`config.mk`:
```
export PLATFORM = ihp-sg13g2
export DESIGN_NAME = lzc_wide_seq_module
export DESIGN_NICKNAME = d
export VERILOG_FILES = /design/src/rtl/lzc_seq_pkg.sv /design/src/rtl/lzc32b_2022.sv /design/src/rtl/lzc_wide_seq_module.sv
export SDC_FILE = /design/constraint.sdc
export NUM_CORES = 1
export LEC_CHECK = 0
export ABC_AREA = 1
export BUFFER_PORTS_ARGS = -buffer_cell sg13g2_buf_2
export CORE_MARGIN = 20
export CORE_UTILIZATION = 39
export CTS_CLUSTER_SIZE = 7
export DETAILED_ROUTE_END_ITERATION = 10
export GPL_ROUTABILITY_DRIVEN = 1
export PLACE_DENSITY = 0.66
export SLEW_MARGIN = 20
export SYNTH_ARGS = -nofsm -noshare
export SYNTH_HDL_FRONTEND = slang
export SYNTH_SLANG_ARGS = --single-unit
```
`constraint.sdc`:
```
create_clock -name clock -period 3.9 [get_ports clock]
set_input_delay 0 -clock clock [delete_from_list [all_inputs] [get_ports clock]]
set_output_delay 0 -clock clock [all_outputs]
set_load 0.02 [all_outputs]
```
`src/rtl/lzc_seq_pkg.sv`:
```
// Shared constants, FSM state type and width helper for the wide sequential LZC.
package lzc_seq_pkg;

    localparam int unsigned LZC_WORD_W = 32;
    localparam int unsigned MAX_WORDS  = 16;

    typedef enum logic [1:0] {
        IDLE = 2'd0,
        SCAN = 2'd1,
        DONE = 2'd2
    } state_t;

    // Count field width able to hold 0..32*words inclusive.
    function automatic int unsigned cnt_w(input int unsigned words);
        return $clog2(LZC_WORD_W * words + 1);
    endfunction

endpackage

```
`src/rtl/lzc32b_2022.sv`:
```
// 32-bit leading-zero counter: v flags an all-zero word, z is the count when v=0.
module lzc32b_2022 (
    input  logic [31:0] data,
    output logic        v,
    output logic [4:0]  z
);

    logic found;

    // Priority scan from the MSB; the first set bit fixes the count.
    always_comb begin
        v     = (data == '0);
        z     = '0;
        found = 1'b0;
        for (int unsigned i = 0; i < 32; i++) begin
            if (!found && data[31 - i]) begin
                found = 1'b1;
                z     = 5'(i);
            end
        end
    end

endmodule

```
`src/rtl/lzc_wide_seq_module.sv`:
```
// Multi-cycle leading-zero counter for 32*WORDS-bit operands: one shared
// 32-bit LZC walks the operand MSW first and stops at the first non-zero word.
module lzc_wide_seq_module
    import lzc_seq_pkg::*;
#(
    parameter int unsigned WORDS = 4
) (
    input  logic                  clock,
    input  logic                  resetn,
    input  logic                  ivalid,
    input  logic                  iready,
    output logic                  ovalid,
    output logic                  oready,
    input  logic [32*WORDS-1:0]   datain_a,
    output logic [31:0]           dataout
);

    localparam int unsigned CNT_W = cnt_w(WORDS);
    localparam int unsigned IDX_W = (WORDS > 1) ? $clog2(WORDS) : 1;

    localparam logic [IDX_W-1:0] IDX_TOP  = IDX_W'(WORDS - 1);
    localparam logic [CNT_W-1:0] CNT_STEP = CNT_W'(LZC_WORD_W);
    localparam logic [CNT_W-1:0] CNT_FULL = CNT_W'(LZC_WORD_W * WORDS);

    if (WORDS < 1 || WORDS > MAX_WORDS) begin : g_bad_words
        $error("lzc_wide_seq_module: WORDS must be in 1..16");
    end

    state_t                state;
    logic [32*WORDS-1:0]   op_q;
    logic [IDX_W-1:0]      idx;
    logic [CNT_W-1:0]      acc;
    logic [31:0]           word;
    logic                  word_zero;
    logic [4:0]            word_lz;

    assign oready = (state == IDLE) & resetn;

    assign word = op_q[LZC_WORD_W * idx +: LZC_WORD_W];

    lzc32b_2022 u_lzc (
        .data (word),
        .v    (word_zero),
        .z    (word_lz)
    );

    // Operand capture on accept; contents are don't-care outside SCAN.
    always_ff @(posedge clock) begin
        if (ivalid && oready) begin
            op_q <= datain_a;
        end
    end

    // Control FSM: accept, scan one word per cycle, hold result until popped.
    always_ff @(posedge clock) begin
        if (!resetn) begin
            state   <= IDLE;
            ovalid  <= 1'b0;
            dataout <= '0;
            idx     <= IDX_TOP;
            acc     <= '0;
        end else begin
            case (state)
                IDLE: begin
                    if (ivalid) begin
                        idx   <= IDX_TOP;
                        acc   <= '0;
                        state <= SCAN;
                    end
                end
                SCAN: begin
                    if (!word_zero) begin
                        dataout <= 32'(acc + CNT_W'(word_lz));
                        ovalid  <= 1'b1;
                        state   <= DONE;
                    end else if (idx != '0) begin
                        acc <= acc + CNT_STEP;
                        idx <= idx - 1'b1;
                    end else begin
                        dataout <= {1'b1, 31'(CNT_FULL)};
                        ovalid  <= 1'b1;
                        state   <= DONE;
                    end
                end
                DONE: begin
                    if (iready) begin
                        ovalid <= 1'b0;
                        state  <= IDLE;
                    end
                end
                default: state <= IDLE;
            endcase
        end
    end

endmodule
```
# [Word level (Yosys, flattened, before mapping)]
# Cells that the tools add are included.
[totals] reg_bits=173 in_bits=132 out_inout_bits=34 elab_cells=172
[op_classes] add_sub_neg=3 n_eq_ne=8 n_shift=1 muxes=81 n_bitwise=1 reduce_logical=72
[op_table] operator="128-bit by 8-bit indexed part select with 32-bit output" count=1
[op_table] operator="5-bit 2-to-1 mux" count=16
[op_table] operator="32-bit 2-to-1 mux" count=2
[op_table] operator="1-bit 2-to-1 mux" count=35
[op_table] operator="1-bit logical AND" count=32
[op_table] operator="32-bit zero test" count=1
[op_table] operator="4-bit 2-to-1 mux" count=8
[op_table] operator="1-bit zero test" count=31
[op_table] operator="8-bit 2-to-1 mux" count=3
[op_table] operator="2-bit 2-to-1 mux" count=9
[op_table] operator="8-bit one-hot mux with 2 select lines" count=1
[op_table] operator="3-bit 2-to-1 mux" count=4
[op_table] operator="2-bit inequality test (second input constant)" count=5
[op_table] operator="8-bit by 5-bit adder with 9-bit output" count=1
[op_table] operator="8-bit by 6-bit adder with 8-bit output (second input constant)" count=1
[op_table] operator="2-bit one-hot mux with 3 select lines" count=1
[op_table] operator="3-bit AND reduction" count=2
[op_table] operator="2-bit nonzero test" count=3
[op_table] operator="2-bit one-hot mux with 2 select lines" count=1
[op_table] operator="4-bit AND reduction" count=1
[op_table] operator="3-bit inequality test (second input constant)" count=1
[op_table] operator="2-bit by 1-bit == test with 1-bit output (second input constant)" count=1
[op_table] operator="2-bit == test (second input constant)" count=1
[op_table] operator="2-bit zero test" count=1
[op_table] operator="4 further kinds" count=4

# [Depth between registers and ports, before layout]
# Gate-level depths: netlist of run 1.
[depth] depth_word=97 depth_mapped=18 depth_no_buf=16

# [Cells and area by module]
# A second synthesis of run 1 with hierarchy kept.
[hier_totals] cells_unflattened=676 hier_area_um2=13359.7
[by_module_without_submodules] mod="lzc_wide_seq_module" n_inst=1 cells_each=565 area_per_inst_um2=12405.4 seq_area_each_um2=7152.4
[by_module_without_submodules] mod="lzc32b_2022" n_inst=1 cells_each=111 area_per_inst_um2=954.3 seq_area_each_um2=0.0

# [Least setup slack after synthesis of run 1]
# No wires, ideal clock.
[synth_timing] kind="register to register" startpoint="register idx[0]" endpoint="register dataout[0]" setup_time_ns=0.127 arrival_ns=1.481 required_time_ns=3.773 setup_slack_ns=2.292 stages_incl_launch_ff=16 n_path_buf=5 synth_period_minus_slack_ns=1.608 cell_sequence="dfrbpq_1 buf_16 buf_16 buf_16 mux2_1 a21oi_1 nand2_2 nor2_2 nand2_1 nor3_1 nand4_1 buf_4 nand2_2 buf_8 nand2_2 a21oi_2"
[synth_between] elab_chain_len=97 word_cells_on_any_way=131 cone_classes="add/sub: 1; eq/ne: 1; shift: 1; mux: 63; reduce/logical: 65"
[synth_rtl] element="from (decl)" line="lzc_wide_seq_module.sv:31" rtl="logic [IDX_W-1:0] idx;"
[synth_rtl] element="from (signal assigned)" line="lzc_wide_seq_module.sv:78" rtl="idx <= idx - 1'b1;"
[synth_rtl] element="128-bit by 8-bit indexed part select with 32-bit output" line="lzc_wide_seq_module.sv:39" rtl="assign word = op_q[LZC_WORD_W * idx +: LZC_WORD_W];"
[synth_rtl] element="1-bit 2-to-1 mux" line="lzc32b_2022.sv:16" rtl="if (!found && data[31 - i]) begin"
[synth_rtl] element="1-bit zero test" line="lzc32b_2022.sv:16"
[synth_rtl] element="1-bit logical AND" line="lzc32b_2022.sv:16"
[synth_rtl] element="1-bit 2-to-1 mux" line="lzc32b_2022.sv:16"
[synth_rtl] element="1-bit zero test" line="lzc32b_2022.sv:16"
[synth_rtl] element="1-bit logical AND" line="lzc32b_2022.sv:16"
[synth_rtl] element="1-bit 2-to-1 mux" line="lzc32b_2022.sv:16"
[synth_rtl] element="(+81 left out)"
[synth_rtl] element="1-bit zero test" line="lzc32b_2022.sv:16"
[synth_rtl] element="1-bit logical AND" line="lzc32b_2022.sv:16"
[synth_rtl] element="1-bit 2-to-1 mux" line="lzc32b_2022.sv:16"
[synth_rtl] element="1-bit zero test" line="lzc32b_2022.sv:16"
[synth_rtl] element="1-bit logical AND" line="lzc32b_2022.sv:16"
[synth_rtl] element="5-bit 2-to-1 mux" line="lzc32b_2022.sv:16"
[synth_rtl] element="8-bit by 5-bit adder with 9-bit output" line="lzc_wide_seq_module.sv:73" rtl="dataout <= 32'(acc + CNT_W'(word_lz));"
[synth_rtl] element="32-bit 2-to-1 mux" line="lzc_wide_seq_module.sv:72" rtl="if (!word_zero) begin"
[synth_rtl] element="to (signal assigned)" line="lzc_wide_seq_module.sv:73"
[synth_rtl] element="to (signal assigned)" line="lzc_wide_seq_module.sv:80" rtl="dataout <= {1'b1, 31'(CNT_FULL)};"
[synth_rtl] element="to (decl)" line="lzc_wide_seq_module.sv:15" rtl="output logic [31:0] dataout"
# Several ways; a longest one is shown, not always the timed one.
# A chain may end at the register's enable or synchronous reset.

# [Final worst setup path of run 1]
[layout_timing] startpoint="register idx[0]" endpoint="register dataout[1]"
# Same word-level chain as after synthesis.

==> flow_results.org, run 1 <==
** Logic synthesis
- In this run, synthesis produced a sequential element count of approximately 150.
- After synthesis, the netlist uses 32 different library cells.
- In the synthesized netlist the dominant register cell turns out to be sg13g2_dfrbpq_1.
- Yosys attributes the largest share of cell area to sg13g2_dfrbpq_1, sg13g2_mux2_1, sg13g2_nand2_1.
- Netlist area before placement :: approximately 0.014 mm²
- Top-area cell type share of the netlist area :: between 50% and 60%
- Post-synthesis cell count :: around 760
- Synth warnings :: 1
- Fraction of the yosys area taken by sequential cells :: between 50% and 60%
- Most used standard cells in the synthesized netlist :: sg13g2_nand2_1, sg13g2_dfrbpq_1, sg13g2_mux2_1
- Yosys top cell by area :: sg13g2_dfrbpq_1
- Most repeated cell in the gate-level netlist after synthesis :: sg13g2_nand2_1
- In this run the mean area of a mapped cell was about 18 µm².

** Worst setup path
- Register-to-register setup slack :: 1.28 ns
- Endpoint of the worst register-to-register path :: dataout[1]
- Most common cell type on the critical path :: sg13g2_buf_1
- The critical path is of the flop to flop type.
- Maximum fanout along the worst path :: 8
- For the worst setup path, the data arrival time is around 2.9 ns.
- Bufs and invs on worst path :: 4
- The worst register-to-register path begins at idx[0].
- In this design, the largest share of critical-path delay is due to simple AND/OR/NAND/NOR gates.
- On the worst path, the slowest cell contributes a delay of just over 0.4 ns.
- The worst setup path is launched from a flop.
- Data on the critical path is required at its endpoint by a little over 4 ns.
- Among all stages on the critical path, the largest delay is contributed by sg13g2_nand4_1.
- Sort of element at the end of the critical path :: flop
- Critical path, cell by cell :: buf_1 > buf_1 > buf_1 > mux2_1 > a21oi_1 > nand2_2 > nor2_2 > nand2_1 > nor3_1 > nand4_1 > nand2_2 > buf_1 > nand2_2 > a21oi_2
- The worst register-to-register path has a depth of 14.

** Route
- Wires add up to a little over 30,000 µm.
- Pre-Repair DR Iteration Count :: 4
- Total via count in the routed design :: approximately 6.4k
- Via-per-instance ratio :: between 5 and 6
- Drt first-iter violations :: 244
- Once detail routing completed, the nets flagged for antenna violations numbered 0.
- After detailed routing, the average wire length per cell comes to approximately 25 µm.
- In the routed design, unresolved DRC markers number 0.

** STA
- For this run, the top clock speed supported by timing is approximately 380 MHz.
- Sum Neg Setup Slack :: 0 ns
- Clock skew on the completed layout was measured at roughly 0.017 ns.
- Setup repair after global routing left no endpoint under its margin.
- Setup violators final :: 0
- The final count of hold timing violations came to 0.
- Max Transition Viols Final :: 0
- Slew HR :: a little over 80%
- Transition time of the tightest slew-check pin :: 0.432 ns
- After layout, the worst setup slack is 1.28 ns.
- Final Critical Period :: ~2.6 ns
- After layout, the worst path uses between 60% and 70% of the clock period.
- Pins over their fanout limit :: 1

** Clocking
- Hold buffer count at cts :: approximately 130
- CTS tree :: built
- The later pin in the worst-skew pair is clocked with a latency of around 0.38 ns.
- Clk sink count :: between 100 and 150
- H-tree depth :: 5
- PostCTS Resize Cnt :: 0
- TritonCTS Buffers :: 49
- The clock passes through at most 3 buffers.
- Buffers added to address setup during post-CTS repair amount to 0.
- Clock transition time at the flip-flop clock pins of the worst setup and hold paths :: 0.02 ns
- CTS root buffer :: sg13g2_buf_8

** Global route
- Vias in the first global route :: roughly 6.7k
- Antenna violations before repair :: 0
- Wire length of the first global-routing pass :: around 47,000 µm
- Total congestion overflow :: 0
- Overall track demand over capacity in global routing :: roughly 8%
- Entering global routing, the biggest net connects 17 pins.

** Layout
- Compared with the post-synthesis result, the final layout area differs by 41.6%.
- The number of antenna diodes in the final layout is 0.
- Of the cells placed in the final design, the portion with a size suffix greater than 1 is a little under a fifth.
- Final std cells w/o fill :: ~1.3k
- The net count of the finished layout is around 1.4k.
- Final core occ :: a little under three fifths

** Die
- Width of the chip :: between 200 and 250 µm
- Tapcells inserted :: 0
- The core region is about 0.035 mm².
- The floorplan has between 40 and 50 rows.
- For this configuration, the core starts out at a cell density of approximately 40%.
- For this design the top-level I/O count stands at 166.
- Total Die Area :: between 0.05 and 0.06 mm²
- Die Y :: ~230 µm

** Power and ir drop
- Power comes to between 0.004 and 0.005 W.
- Leakage dissipation :: around 1100 nW
- Maximum vdd drop :: 5.67 mV
- For this design the ratio of total power to cell area is about 250 mW/mm².

** Worst hold path
- The min-delay analysis places its worst path in the category input port to flop.
- In this run the most critical hold path is launched from datain_a[98].
- Along the worst hold path, the cell count comes to 4.
- Hold endpoint :: op_q[98]

** Place
- After detailed placement, the design holds a cell count of ~1.1k.
- Final RePlAce weighted congestion :: 0.523
- Minimum setup slack after placement :: ~1.3 ns
- Number of buffers added on ports :: 143
- Final HPWL DP :: between 20,000 and 25,000 µm

** Status
- The final reports fail on max-fanout violations.
- Outcome :: finished with violations

** Job
- Across the run, the number of max-cap violations was 0.
[kinds of logic (layout without fill, tap and decap cells)]
logic type | count (synthesis) | after routing | synth area share, %
compound gates | 83 | 83 | 5.80
other cells | 2 | 168 | 0.105
simple gates | 313 | 313 | 18.8
buf+inv | 99 | 430 | 8.19
mux | 115 | 115 | 15.1
xor+xnor | 1 | 1 | 0.105
flops | 146 | 146 | 51.8
[through the flow]
step	instance area, µm²	hold WS [ns]
after floorplan	15000	0.0847
after global placement	15800	0.176
after detailed placement	15800	0.179
after CTS	19500	0.141
after global routing	19500	0.133
final	19500	0.171
[per-layer routing]
layer	global-route usage [%]	wire length, µm
Metal5	0	13
Metal4	0.298	760
Metal3	12.4	13400
Metal2	20.0	16900
[layout by cell type, fill, tap and decap left out]
cell type               n
sg13g2_nor2b_2          1
sg13g2_mux2_1         115
sg13g2_buf_16          16
sg13g2_buf_8           33
sg13g2_and3_1           1
sg13g2_nand2b_1         8
sg13g2_a22oi_1          2
sg13g2_a21oi_2          8
sg13g2_nor2_2           6
sg13g2_nand2_1        150
sg13g2_inv_8            1
sg13g2_inv_16           1
sg13g2_tiehi          146
sg13g2_nor3_2           3
sg13g2_dfrbpq_1       146
sg13g2_nand2_2         23
sg13g2_and2_1           7
sg13g2_nor3_1          10
sg13g2_tielo           22
sg13g2_a21oi_1         50
sg13g2_buf_2          143
sg13g2_buf_1           56
sg13g2_nand3b_1         1
sg13g2_o21ai_1         23
sg13g2_inv_1           49
sg13g2_nor2_1          34
sg13g2_nand3_1         59
sg13g2_and2_2           1
sg13g2_nand4_1          3
sg13g2_nor2b_1          6
sg13g2_xor2_1           1
sg13g2_dlygate4sd3_1  131
[cell type report]
| type | instances | area, µm² |
|---|---|---|
| fill | 1856 | 15200 |
| sequential | 146 | 7150 |
| multi-input combinational | 512 | 5500 |
| timing repair buffer | 330 | 3840 |
| clock buffer | 49 | 1500 |
| tie | 168 | 1220 |
| inverter | 37 | 243 |
| clock inverter | 14 | 76.2 |
[power breakdown]
| part | total [W] | switching, W | internal (W) |
|---|---|---|---|
| combinational | 0.000641 | 0.000296 | 0.000345 |
| sequential | 0.00245 | 0.000109 | 0.00235 |
| clock | 0.00178 | 0.000553 | 0.00123 |
| total | 0.00488 | 0.000958 | 0.00392 |
[sequential cells by signal, summed over array words and instances, names as in the netlist]
| name | count |
|---|---|
| op_q | 128 |
| dataout | 10 |
| state | 2 |
| idx | 2 |
| ovalid | 1 |
| acc | 3 |
[tightest hold or removal path, cell delays in order]
cell                  delay, ns
sg13g2_dlygate4sd3_1       0.35
sg13g2_buf_2               0.07
sg13g2_nor2_1              0.03
sg13g2_a21oi_1             0.04
[worst max-delay path by stage]
stage | from | end | slack (ns) | cells past startpoint
5_1_grt | idx[0] | dataout[1] | 0.99 | 16
4_1_cts | idx[0] | dataout[1] | 1.25 | 14
2_1_floorplan | idx[0] | dataout[0] | 2.29 | 15
3_3_place_gp | idx[0] | dataout[2] | 1.36 | 14
3_5_place_dp | idx[0] | dataout[1] | 1.28 | 14
6_report | idx[0] | dataout[1] | 1.28 | 14
Note: power is estimated with default switching activity, not from simulation.
==> run 2: changes to the inputs <==
==> constraint.sdc (replaced) <==
create_clock -name clock -period 2.6 [get_ports clock]
set_input_delay 0 -clock clock [delete_from_list [all_inputs] [get_ports clock]]
set_output_delay 0 -clock clock [all_outputs]
set_load 0.02 [all_outputs]
==> run 2 against run 1 <==
First-iteration DRC count down 16%; final cell count about the same; sequential share of layout area about the same; core utilization up 0.057 points; clock power up 49%; combinational power up 50%; register-to-register slack worse by 0.99 ns; total power up 49%; critical path depth up 1; fmax up 13%; the flow still finishes with violations (max-fanout violations).
==> flow_results.org, run 2 (same netlist as run 1, synthesis figures left out) <==
** Status
- Outcome :: finished with violations
- Failing checks :: max-fanout violations

** Clocking
- The maximum number of buffers from clock root to sink was 3 (unchanged).
- The cell sitting at the root of the clock tree is a sg13g2_buf_8.
- The number of CTS-inserted buffers was 49 (unchanged).
- The clock-pin slew of the registers on the worst-case setup and hold paths came to 0.03 ns (about the same).
- The post-CTS setup buffer count was 0 (unchanged).
- CTS tree :: built
- PostCTS Resize Cnt :: 0 (unchanged)
- The clock sink total was 146 (unchanged).
- Clock latency at the later pin of the worst-skew pair :: 0.37 ns (about the same)
- H-tree depth :: 5 (unchanged)

** Place
- Total placed cells including tap cells :: 1,063 (+0.094%)
- The placed wire-length estimate came to 22,500 µm (-2.3%).
- Final RePlAce weighted congestion :: 0.517 (-1.2%)
- Minimum setup slack after placement :: 0.295 ns (-0.986 ns)
- Number of buffers added on ports :: 143 (unchanged)

** Route
- The remaining design rule violation count is 0 (unchanged).
- The first-pass detailed-route iteration total was 4 (unchanged).
- Remaining antenna violation count after routing :: 0 (unchanged)
- Routed wirelength normalized by instance count :: 23.9 µm (-3.5%)
- Total Routed Length :: 30,000 µm (-3.4%)
- The mean number of vias per cell was 4.96 (-2.0%).
- The initial DRC count came to 206 (-16%).
- The via count was 6,238 (-1.9%).

** Worst setup path
- Register-to-register setup slack :: 0.29 ns (-0.99 ns)
- Required time at the worst-slack endpoint :: 2.85 ns (-1.29 ns)
- Most common cell type on the critical path :: sg13g2_buf_1
- Worst flop-to-flop path startpoint :: idx[0]
- On the critical path the largest part of the delay comes from simple AND/OR/NAND/NOR gates.
- Bufs and invs on worst path :: 4 (unchanged)
- For this design, the slowest cell found on the critical path is sg13g2_dfrbpq_1.
- Maximum fanout along the worst path :: 8 (unchanged)
- Critical path, cell by cell :: buf_2 > buf_1 > buf_1 > nor2_2 > nor3_1 > a21oi_2 > nand2_1 > nor3_2 > nand2_1 > nor3_1 > nand4_1 > nand2_2 > buf_1 > nand2_2 > a21oi_2
- CP startpoint kind :: flop
- Endpoint of the worst register-to-register path :: dataout[2]
- The endpoint arrival time on the critical path is 2.56 ns (-0.30 ns).
- The worst reg-to-reg path cell count was 15 (+1).
- The peak per-stage delay on the critical path is 0.34 ns (-0.07 ns).
- By startpoint and endpoint, the worst setup path is classified as flop to flop.
- The worst setup path is captured at a flop.

** Power and ir drop
- Share of power burned in the clock network :: 36.4% (about the same)
- Switching power summed over all nets :: 0.00141 W (+47%)
- Internal power :: 0.00588 W (+50%)
- Power, Total :: 0.00729 W (+49%)
- Switching share of power :: 19.3% (-0.32 points)
- Sequential Power Share :: 50.4% (about the same)
- Ratio of total power to cell area :: 373 mW/mm² (+49%)
- The combinational cell fraction of total power came to 13.2% (about the same).
- The maximum vdd drop is 10.5 mV (+85%).
- Leakage dissipation :: 1110 nW (+0.30%)

** Global route
- The via count of the first global-routing pass was 6,613 (-1.8%).
- Overall track demand over capacity in global routing :: 7.74% (-0.24 points)
- The number of antenna violations at the first check in global routing is 0 (unchanged).
- Total congestion overflow :: 0 (unchanged)
- The largest net degree at the start of global routing is 17 (unchanged).
- The global-route wire length before repair was 45,600 µm (-2.3%).

** Layout
- Flip-flop count of the largest register, all copies and words added :: 128 (unchanged)
- Layout area overhead :: 41.8%
- Net count of the finished layout :: 1,377 (+0.073%)
- Antenna Diode Count :: 0 (unchanged)
- The layout cell share with drive strength beyond 1 was 19.3% (+0.54 points).
- The largest registers in the layout are op_q: 128 flops, dataout: 10 flops, acc: 3 flops.
- The fill cell instance count of the final layout is 1,834 (-1.2%).
- The register with the most flip-flops in the final layout is op_q.
- Final std cells w/o fill :: 1,257 (+0.080%)
- Commonest non-fill, non-tap cells in the layout :: sg13g2_nand2_1, sg13g2_buf_2, sg13g2_dfrbpq_1, sg13g2_tiehi, sg13g2_dlygate4sd3_1

** Die
- Initial Utilization :: 39.7% (unchanged)
- Width of the chip :: 228 µm (unchanged)
- Total Die Area :: 0.0520 mm² (unchanged)
- The floorplan die height is 228 µm (unchanged).
- The floorplan row count was 49 (unchanged).
- Top-level I/O count :: 166 (unchanged)
- Tapcells inserted :: 0 (unchanged)
- Total core area :: 0.0348 mm² (unchanged)

** STA
- Pins over their fanout limit :: 1 (unchanged)
- The relative max-transition margin came to 86.4% (+3.6 points).
- The transition time at the pin with the least slew margin came to 0.341 ns (-0.0902 ns).
- Setup repair after global routing left no endpoint under its margin.
- The setup clock skew after layout is 0.00875 ns (-0.00842 ns).
- The maximum clock rate is 432 MHz (+13%).
- The number of slew-limit violations in the final report is 0 (unchanged).
- The final count of negative-setup-slack endpoints is 0 (unchanged).
- Fin. Hold Viols :: 0 (unchanged)
- Worst hold margin :: 0.172 ns (+0.00135 ns)
- The setup TNS is 0 ns (unchanged).
- The final critical-path required period was 2.31 ns (-0.308 ns).
- The share of the clock period used by the worst path came to 89.0% (+22 points).
- The setup slack of the critical path after layout came to 0.287 ns (-0.992 ns).

** Worst hold path
- The min-delay analysis places its worst path in the category input port to flop.
- The worst hold path begins at datain_a[69].
- Hold Crit Depth :: 4 (unchanged)
- For hold timing, the worst endpoint is op_q[69].

** Job
- Max Cap Violations :: 0 (unchanged)
[run 2: cell types whose count changed in the layout (fill, tap and decap cells not counted), sizes merged]
cell / delta
buf: +1
[run 2: power by group through the flow]
stage	clock (W)	combinational [W]	sequential, W
floorplan	0	0.000680	0.00363
global placement	0	0.000812	0.00370
detailed placement	0	0.000824	0.00370
CTS	0.00268	0.000952	0.00368
global route	0.00279	0.00107	0.00371
finish	0.00265	0.000961	0.00368
[run 2: timing repair]
action / CTS / global route
hold buffers: 131 / 0
hold endpoints to repair: 136 / 0
endpoints found under the setup margin: 0 / 0
[run 2: layout make-up]
cell class	count	area, µm²	share of cell area, %
tie	168	1220	6.23
clock inverter	14	76.2	0.390
sequential	146	7150	36.6
multi-input combinational	512	5500	28.1
inverter	37	243	1.24
timing repair buffer	331	3860	19.8
clock buffer	49	1500	7.69
[run 2: worst max path at each step]
stage          startpoint    endpoint  slack, ns  depth (start not counted)
5_1_grt            idx[0]  dataout[2]       0.05                         15
4_1_cts            idx[0]  dataout[2]       0.27                         15
6_report           idx[0]  dataout[2]       0.29                         15
3_3_place_gp       idx[0]  dataout[2]       0.37                         15
2_1_floorplan      idx[0]  dataout[0]       0.99                         15
3_5_place_dp       idx[0]  dataout[2]       0.29                         15
[run 2: through the flow]
step | utilization [%] | instance area (µm²)
global placement | 45.6 | 15800
floorplan | - | 15000
global route | 56.3 | 19600
detailed placement | 45.6 | 15800
finish | 56.3 | 19600
CTS | 56.3 | 19600
[run 2: worst min-delay path, stage by stage]
cell                  delay, ns
sg13g2_dlygate4sd3_1       0.34
sg13g2_buf_2               0.07
sg13g2_nor2_1              0.03
sg13g2_a21oi_1             0.03
[run 2: metal layers]
metal	up-vias	part of all wire [%]	GRT usage (%)	routed length (µm)
Metal5	-	0.067	0	20
Metal4	4	1.5	0.102	438
Metal3	89	43	12.0	13000
Metal2	2697	55	19.7	16600
Metal1	3448	-	-	-
==> run 3: changes to the inputs <==
--- a/config.mk
+++ b/config.mk
@@ -12,8 +12,9 @@
 export CTS_CLUSTER_SIZE = 7
 export DETAILED_ROUTE_END_ITERATION = 10
 export GPL_ROUTABILITY_DRIVEN = 1
-export PLACE_DENSITY = 0.66
+export PLACE_DENSITY = 0.7
 export SLEW_MARGIN = 20
 export SYNTH_ARGS = -nofsm -noshare
 export SYNTH_HDL_FRONTEND = slang
+export SYNTH_HIERARCHICAL = 1
 export SYNTH_SLANG_ARGS = --single-unit
==> run 3 against run 2 <==
The flow still finishes with violations (max-fanout violations); largest power group unchanged; sequential power about the same; synthesized area decreased by 3.2%; clock-buffer cell count did not move; fmax is 1.7% lower; highest routed layer is now Metal4; combinational power shrank 15%; sequential cell count stayed put.
==> flow_results.org, run 3 <==
** Die
- The core area came to 0.0335 mm² (-3.5%).
- The floorplan row count came to 48 (-2.0%).
- Width of the chip :: 225 µm (-1.3%)
- Die Y :: 225 µm (-1.3%)
- Top-level I/O count :: 166 (unchanged)
- Initial Utilization :: 39.8% (+0.16 points)
- Total Die Area :: 0.0507 mm² (-2.6%)
- Tapcells inserted :: 0 (unchanged)

** Worst hold path
- Hold Crit Depth :: 3 (-1)
- Class of the worst hold path :: input port to flop

** Place
- The final estimated routing congestion in global placement is 0.543 (+5.0%).
- The pre-CTS setup slack was 0.0224 ns (-0.272 ns).
- Final HPWL DP :: 22,600 µm (+0.32%)
- Number of buffers added on ports :: 143 (unchanged)
- Cell area reported after detailed placement :: 0.0154 mm² (-2.9%)

** Status
- Outcome :: finished with violations
- Failing checks :: max-fanout violations

** Logic synthesis
- Most repeated cell in the gate-level netlist after synthesis :: sg13g2_dfrbpq_1
- The area fraction of the dominant cell type after synthesis was 53.5% (+1.7 points).
- Fraction of the yosys area taken by sequential cells :: 53.5% (+1.7 points)
- Flops & latches, synth :: 146 (unchanged)
- Parity-gate share of the synthesized area counting xor and xnor cells :: 0% (-0.11 points)
- Number of distinct standard cells referenced by the synthesized netlist :: 31 (-3.1%)
- The fraction of the mapped netlist area in compound gates came to 9.81% (+4.0 points).
- Post-synthesis cell count :: 676 (-11%)
- The netlist area before placement came to 0.0134 mm² (-3.2%).
- The simple-gate share of the synthesized area was 11.0% (-7.9 points).
- The synthesis warning total is 4 (+3).
- Combinational family with the most area after synthesis :: multiplexers
- Primary flip-flop cell chosen by synthesis mapping :: sg13g2_dfrbpq_1
- The mux contribution to synthesized area is 17.2% (+2.1 points).
- Most used standard cells in the synthesized netlist :: sg13g2_dfrbpq_1, sg13g2_mux2_1, sg13g2_nand2_1
- Syn_area_per_cell :: 19.8 µm² (+8.7%)
- By area the synthesized netlist is led by sg13g2_dfrbpq_1, sg13g2_mux2_1, sg13g2_a21oi_1.
- Yosys top cell by area :: sg13g2_dfrbpq_1

** Global route
- Maximum number of pins on one net before global-route repair :: 17 (unchanged)
- The total congestion overflow came to 0 (unchanged).
- Overall track demand over capacity in global routing :: 8.06% (+0.33 points)
- Wire length of the first global-routing pass :: 46,400 µm (+1.7%)
- Vias in the first global route :: 6,576 (-0.56%)
- Antenna violations before repair :: 0 (unchanged)

** Worst setup path
- Tracing the worst setup path back leads to its startpoint at idx[0].
- The biggest fanout along the worst timing path was 8 (unchanged).
- The worst-case register-to-register setup slack came to 0.25 ns (-0.04 ns).
- Required time at the worst-slack endpoint :: 2.85 ns (about the same)
- The critical path ends at dataout[2].
- The worst setup path is launched from a flop.
- Endpoint of the worst register-to-register path :: dataout[2]
- The critical path in this run is classified as flop to flop.
- STA classifies the critical path endpoint as a flop.
- The endpoint arrival time on the critical path was 2.60 ns (+0.04 ns).
- The worst reg-to-reg path cell count came to 18 (+3).
- The startpoint identified for the worst register-to-register timing path is idx[0].

** Clocking
- The clock sink total is 146 (unchanged).
- TritonCTS built the clock tree.
- TritonCTS Buffers :: 49 (unchanged)
- Deepest clock path buffer count :: 3 (unchanged)
- The number of H-tree levels is 5 (unchanged).
- Clock latency at the later pin of the worst-skew pair :: 0.38 ns (about the same)
- CTS root buffer :: sg13g2_buf_8
- The clock-pin slew of the registers on the worst-case setup and hold paths is 0.03 ns (about the same).

** Layout
- The count of antenna diodes in the layout was 0 (unchanged).
- The library cell used most frequently in the layout, excluding fill and tap cells, is sg13g2_buf_2.
- Final std cell area, no fill :: 0.0192 mm² (-2.0%)
- The largest registers in the layout are op_q: 128 flops, dataout: 10 flops, acc: 3 flops.
- Commonest non-fill, non-tap cells in the layout :: sg13g2_buf_2, sg13g2_dfrbpq_1, sg13g2_tiehi
- Register ranked first by flip-flop count :: op_q
- Layout area overhead :: 43.4%
- The flip-flop count of the largest register, all copies and words added is 128 (unchanged).
- Fraction of final layout cells sized beyond drive strength 1 :: 19.2% (-0.12 points)
- The number of nets in the finished design is 1,307 (-5.1%).

** Power and ir drop
- Share of power burned in the clock network :: 37.0% (+0.6 points)
- Switching share of power :: 18.4% (-0.89 points)
- Power, Total :: 0.00717 W (-1.6%)
- The power per cell area was 374 mW/mm² (+0.42%).
- The combinational cell fraction of total power was 11.4% (-1.8 points).
- The share of power burned in registers came to 51.6% (+1.2 points).
- Internal power :: 0.00585 W (-0.54%)
- Maximum vdd drop :: 9.40 mV (-10%)
- Switching power summed over all nets :: 0.00132 W (-6.2%)
- The leakage dissipation is 1060 nW (-4.7%).

** STA
- The share of the clock period used by the worst path is 90.5% (+1.6 points).
- Setup clock skew after layout :: 0.0140 ns (+0.00524 ns)
- The transition time at the pin with the least slew margin was 0.231 ns (-0.111 ns).
- The relative max-transition margin came to 90.8% (+4.4 points).
- Final Critical Period :: 2.35 ns (+0.0407 ns)
- Setup violators final :: 0 (unchanged)
- The final count of hold timing violations is 0 (unchanged).
- The setup TNS came to 0 ns (unchanged).
- The max-fanout violation count was 1 (unchanged).
- The minimum hold slack came to 0.179 ns (+0.00646 ns).
- FMAX :: 425 MHz (-1.7%)
- The number of slew-limit violations in the final report is 0 (unchanged).
- The setup slack of the critical path after layout is 0.246 ns (-0.0407 ns).

** Route
- The via count was 6,105 (-2.1%).
- Total Routed Length :: 30,400 µm (+1.4%)
- The mean number of vias per cell came to 5.14 (+3.6%).
- The remaining design rule violation count came to 0 (unchanged).
- The initial DRC count is 249 (+21%).
- Pre-Repair DR Iteration Count :: 4 (unchanged)
- The antenna violation net count after detailed routing is 0 (unchanged).
- Routed wirelength normalized by instance count :: 25.6 µm (+7.4%)
- Metal2 WL :: 16,100 µm (-2.8%)
- The routed length on Metal3 came to 13,600 µm (+4.6%).
- DR WL Metal4 :: 748 µm (+71%)

** Job
- The max-cap violation count was 0 (unchanged).
## run 3: per-stage QoR
step | std cells | util (%)
6_report | 1187 | 57.1
5_1_grt | 1187 | 57.1
4_1_cts | 1180 | 56.9
3_5_place_dp | 987 | 45.9
3_3_place_gp | 987 | 45.9
2_1_floorplan | 842 | -
## run 3: worst min-delay path by stage
stage	from	to
finish	datain_a[9]	op_q[9]
global route	datain_a[9]	op_q[9]
floorplan	resetn	oready
detailed placement	datain_a[18]	op_q[18]
CTS	ivalid	op_q[60]
global placement	datain_a[62]	op_q[62]
## run 3: repair_timing
| item | CTS | global route |
|---|---|---|
| gates cloned | 0 | 0 |
| endpoints found under the hold margin | 143 | 1 |
| hold buffers | 130 | 1 |
| setup buffers | 0 | 6 |
| gates resized for setup | 1 | 3 |
| pin swaps | 0 | 4 |
| setup endpoints to repair | 1 | 12 |
## run 3: power groups by stage
stage	clock network (W)	registers, W	logic, W
2_1_floorplan	0	0.00364	0.000561
3_3_place_gp	0	0.00372	0.000666
3_5_place_dp	0	0.00373	0.000677
4_1_cts	0.00268	0.00370	0.000808
5_1_grt	0.00280	0.00373	0.000900
6_report	0.00265	0.00370	0.000817
## run 3: area by class of cell
| type | count | area (µm²) |
|---|---|---|
| Inverter | 32 | 189 |
| Sequential cell | 146 | 7150 |
| Clock inverter | 14 | 76.2 |
| Clock buffer | 49 | 1500 |
| Tie cell | 168 | 1220 |
| Multi-Input combinational cell | 437 | 5090 |
| Fill cell | 1739 | 14400 |
| Timing Repair Buffer | 341 | 3930 |
## run 3: worst max-delay path: stages (launching register included)
cell             delay, ns
sg13g2_dfrbpq_1       0.24
sg13g2_inv_2          0.06
sg13g2_buf_2          0.12
sg13g2_buf_1          0.13
sg13g2_nand2_1        0.05
sg13g2_a22oi_1        0.13
sg13g2_nor2_2         0.08
sg13g2_nand2_2        0.07
sg13g2_nor2_2         0.12
sg13g2_nand3_1        0.17
sg13g2_nor3_2         0.15
sg13g2_nand3_1        0.15
sg13g2_nor3_2         0.13
sg13g2_buf_2          0.11
sg13g2_inv_1          0.03
sg13g2_o21ai_1        0.17
sg13g2_buf_2          0.18
sg13g2_a22oi_1        0.07
sg13g2_nor2_1         0.06
## run 3: metal layers
| layer | global-route usage (%) | vias up | share of wire, % |
|---|---|---|---|
| Metal5 | 0 | - | 0 |
| Metal4 | 0.0604 | 0 | 2.5 |
| Metal3 | 13.0 | 104 | 45 |
| Metal2 | 19.9 | 2710 | 53 |
| Metal1 | - | 3291 | - |
## run 3: cell families (layout without fill, tap and decap cells)
kind of cell,count (synthesis),after routing
AND/OR/NAND/NOR,174,174
flip-flops,146,146
AO/OA/AOI/OAI,136,136
multiplexers,127,127
buffers and inverters,91,436
other,2,168
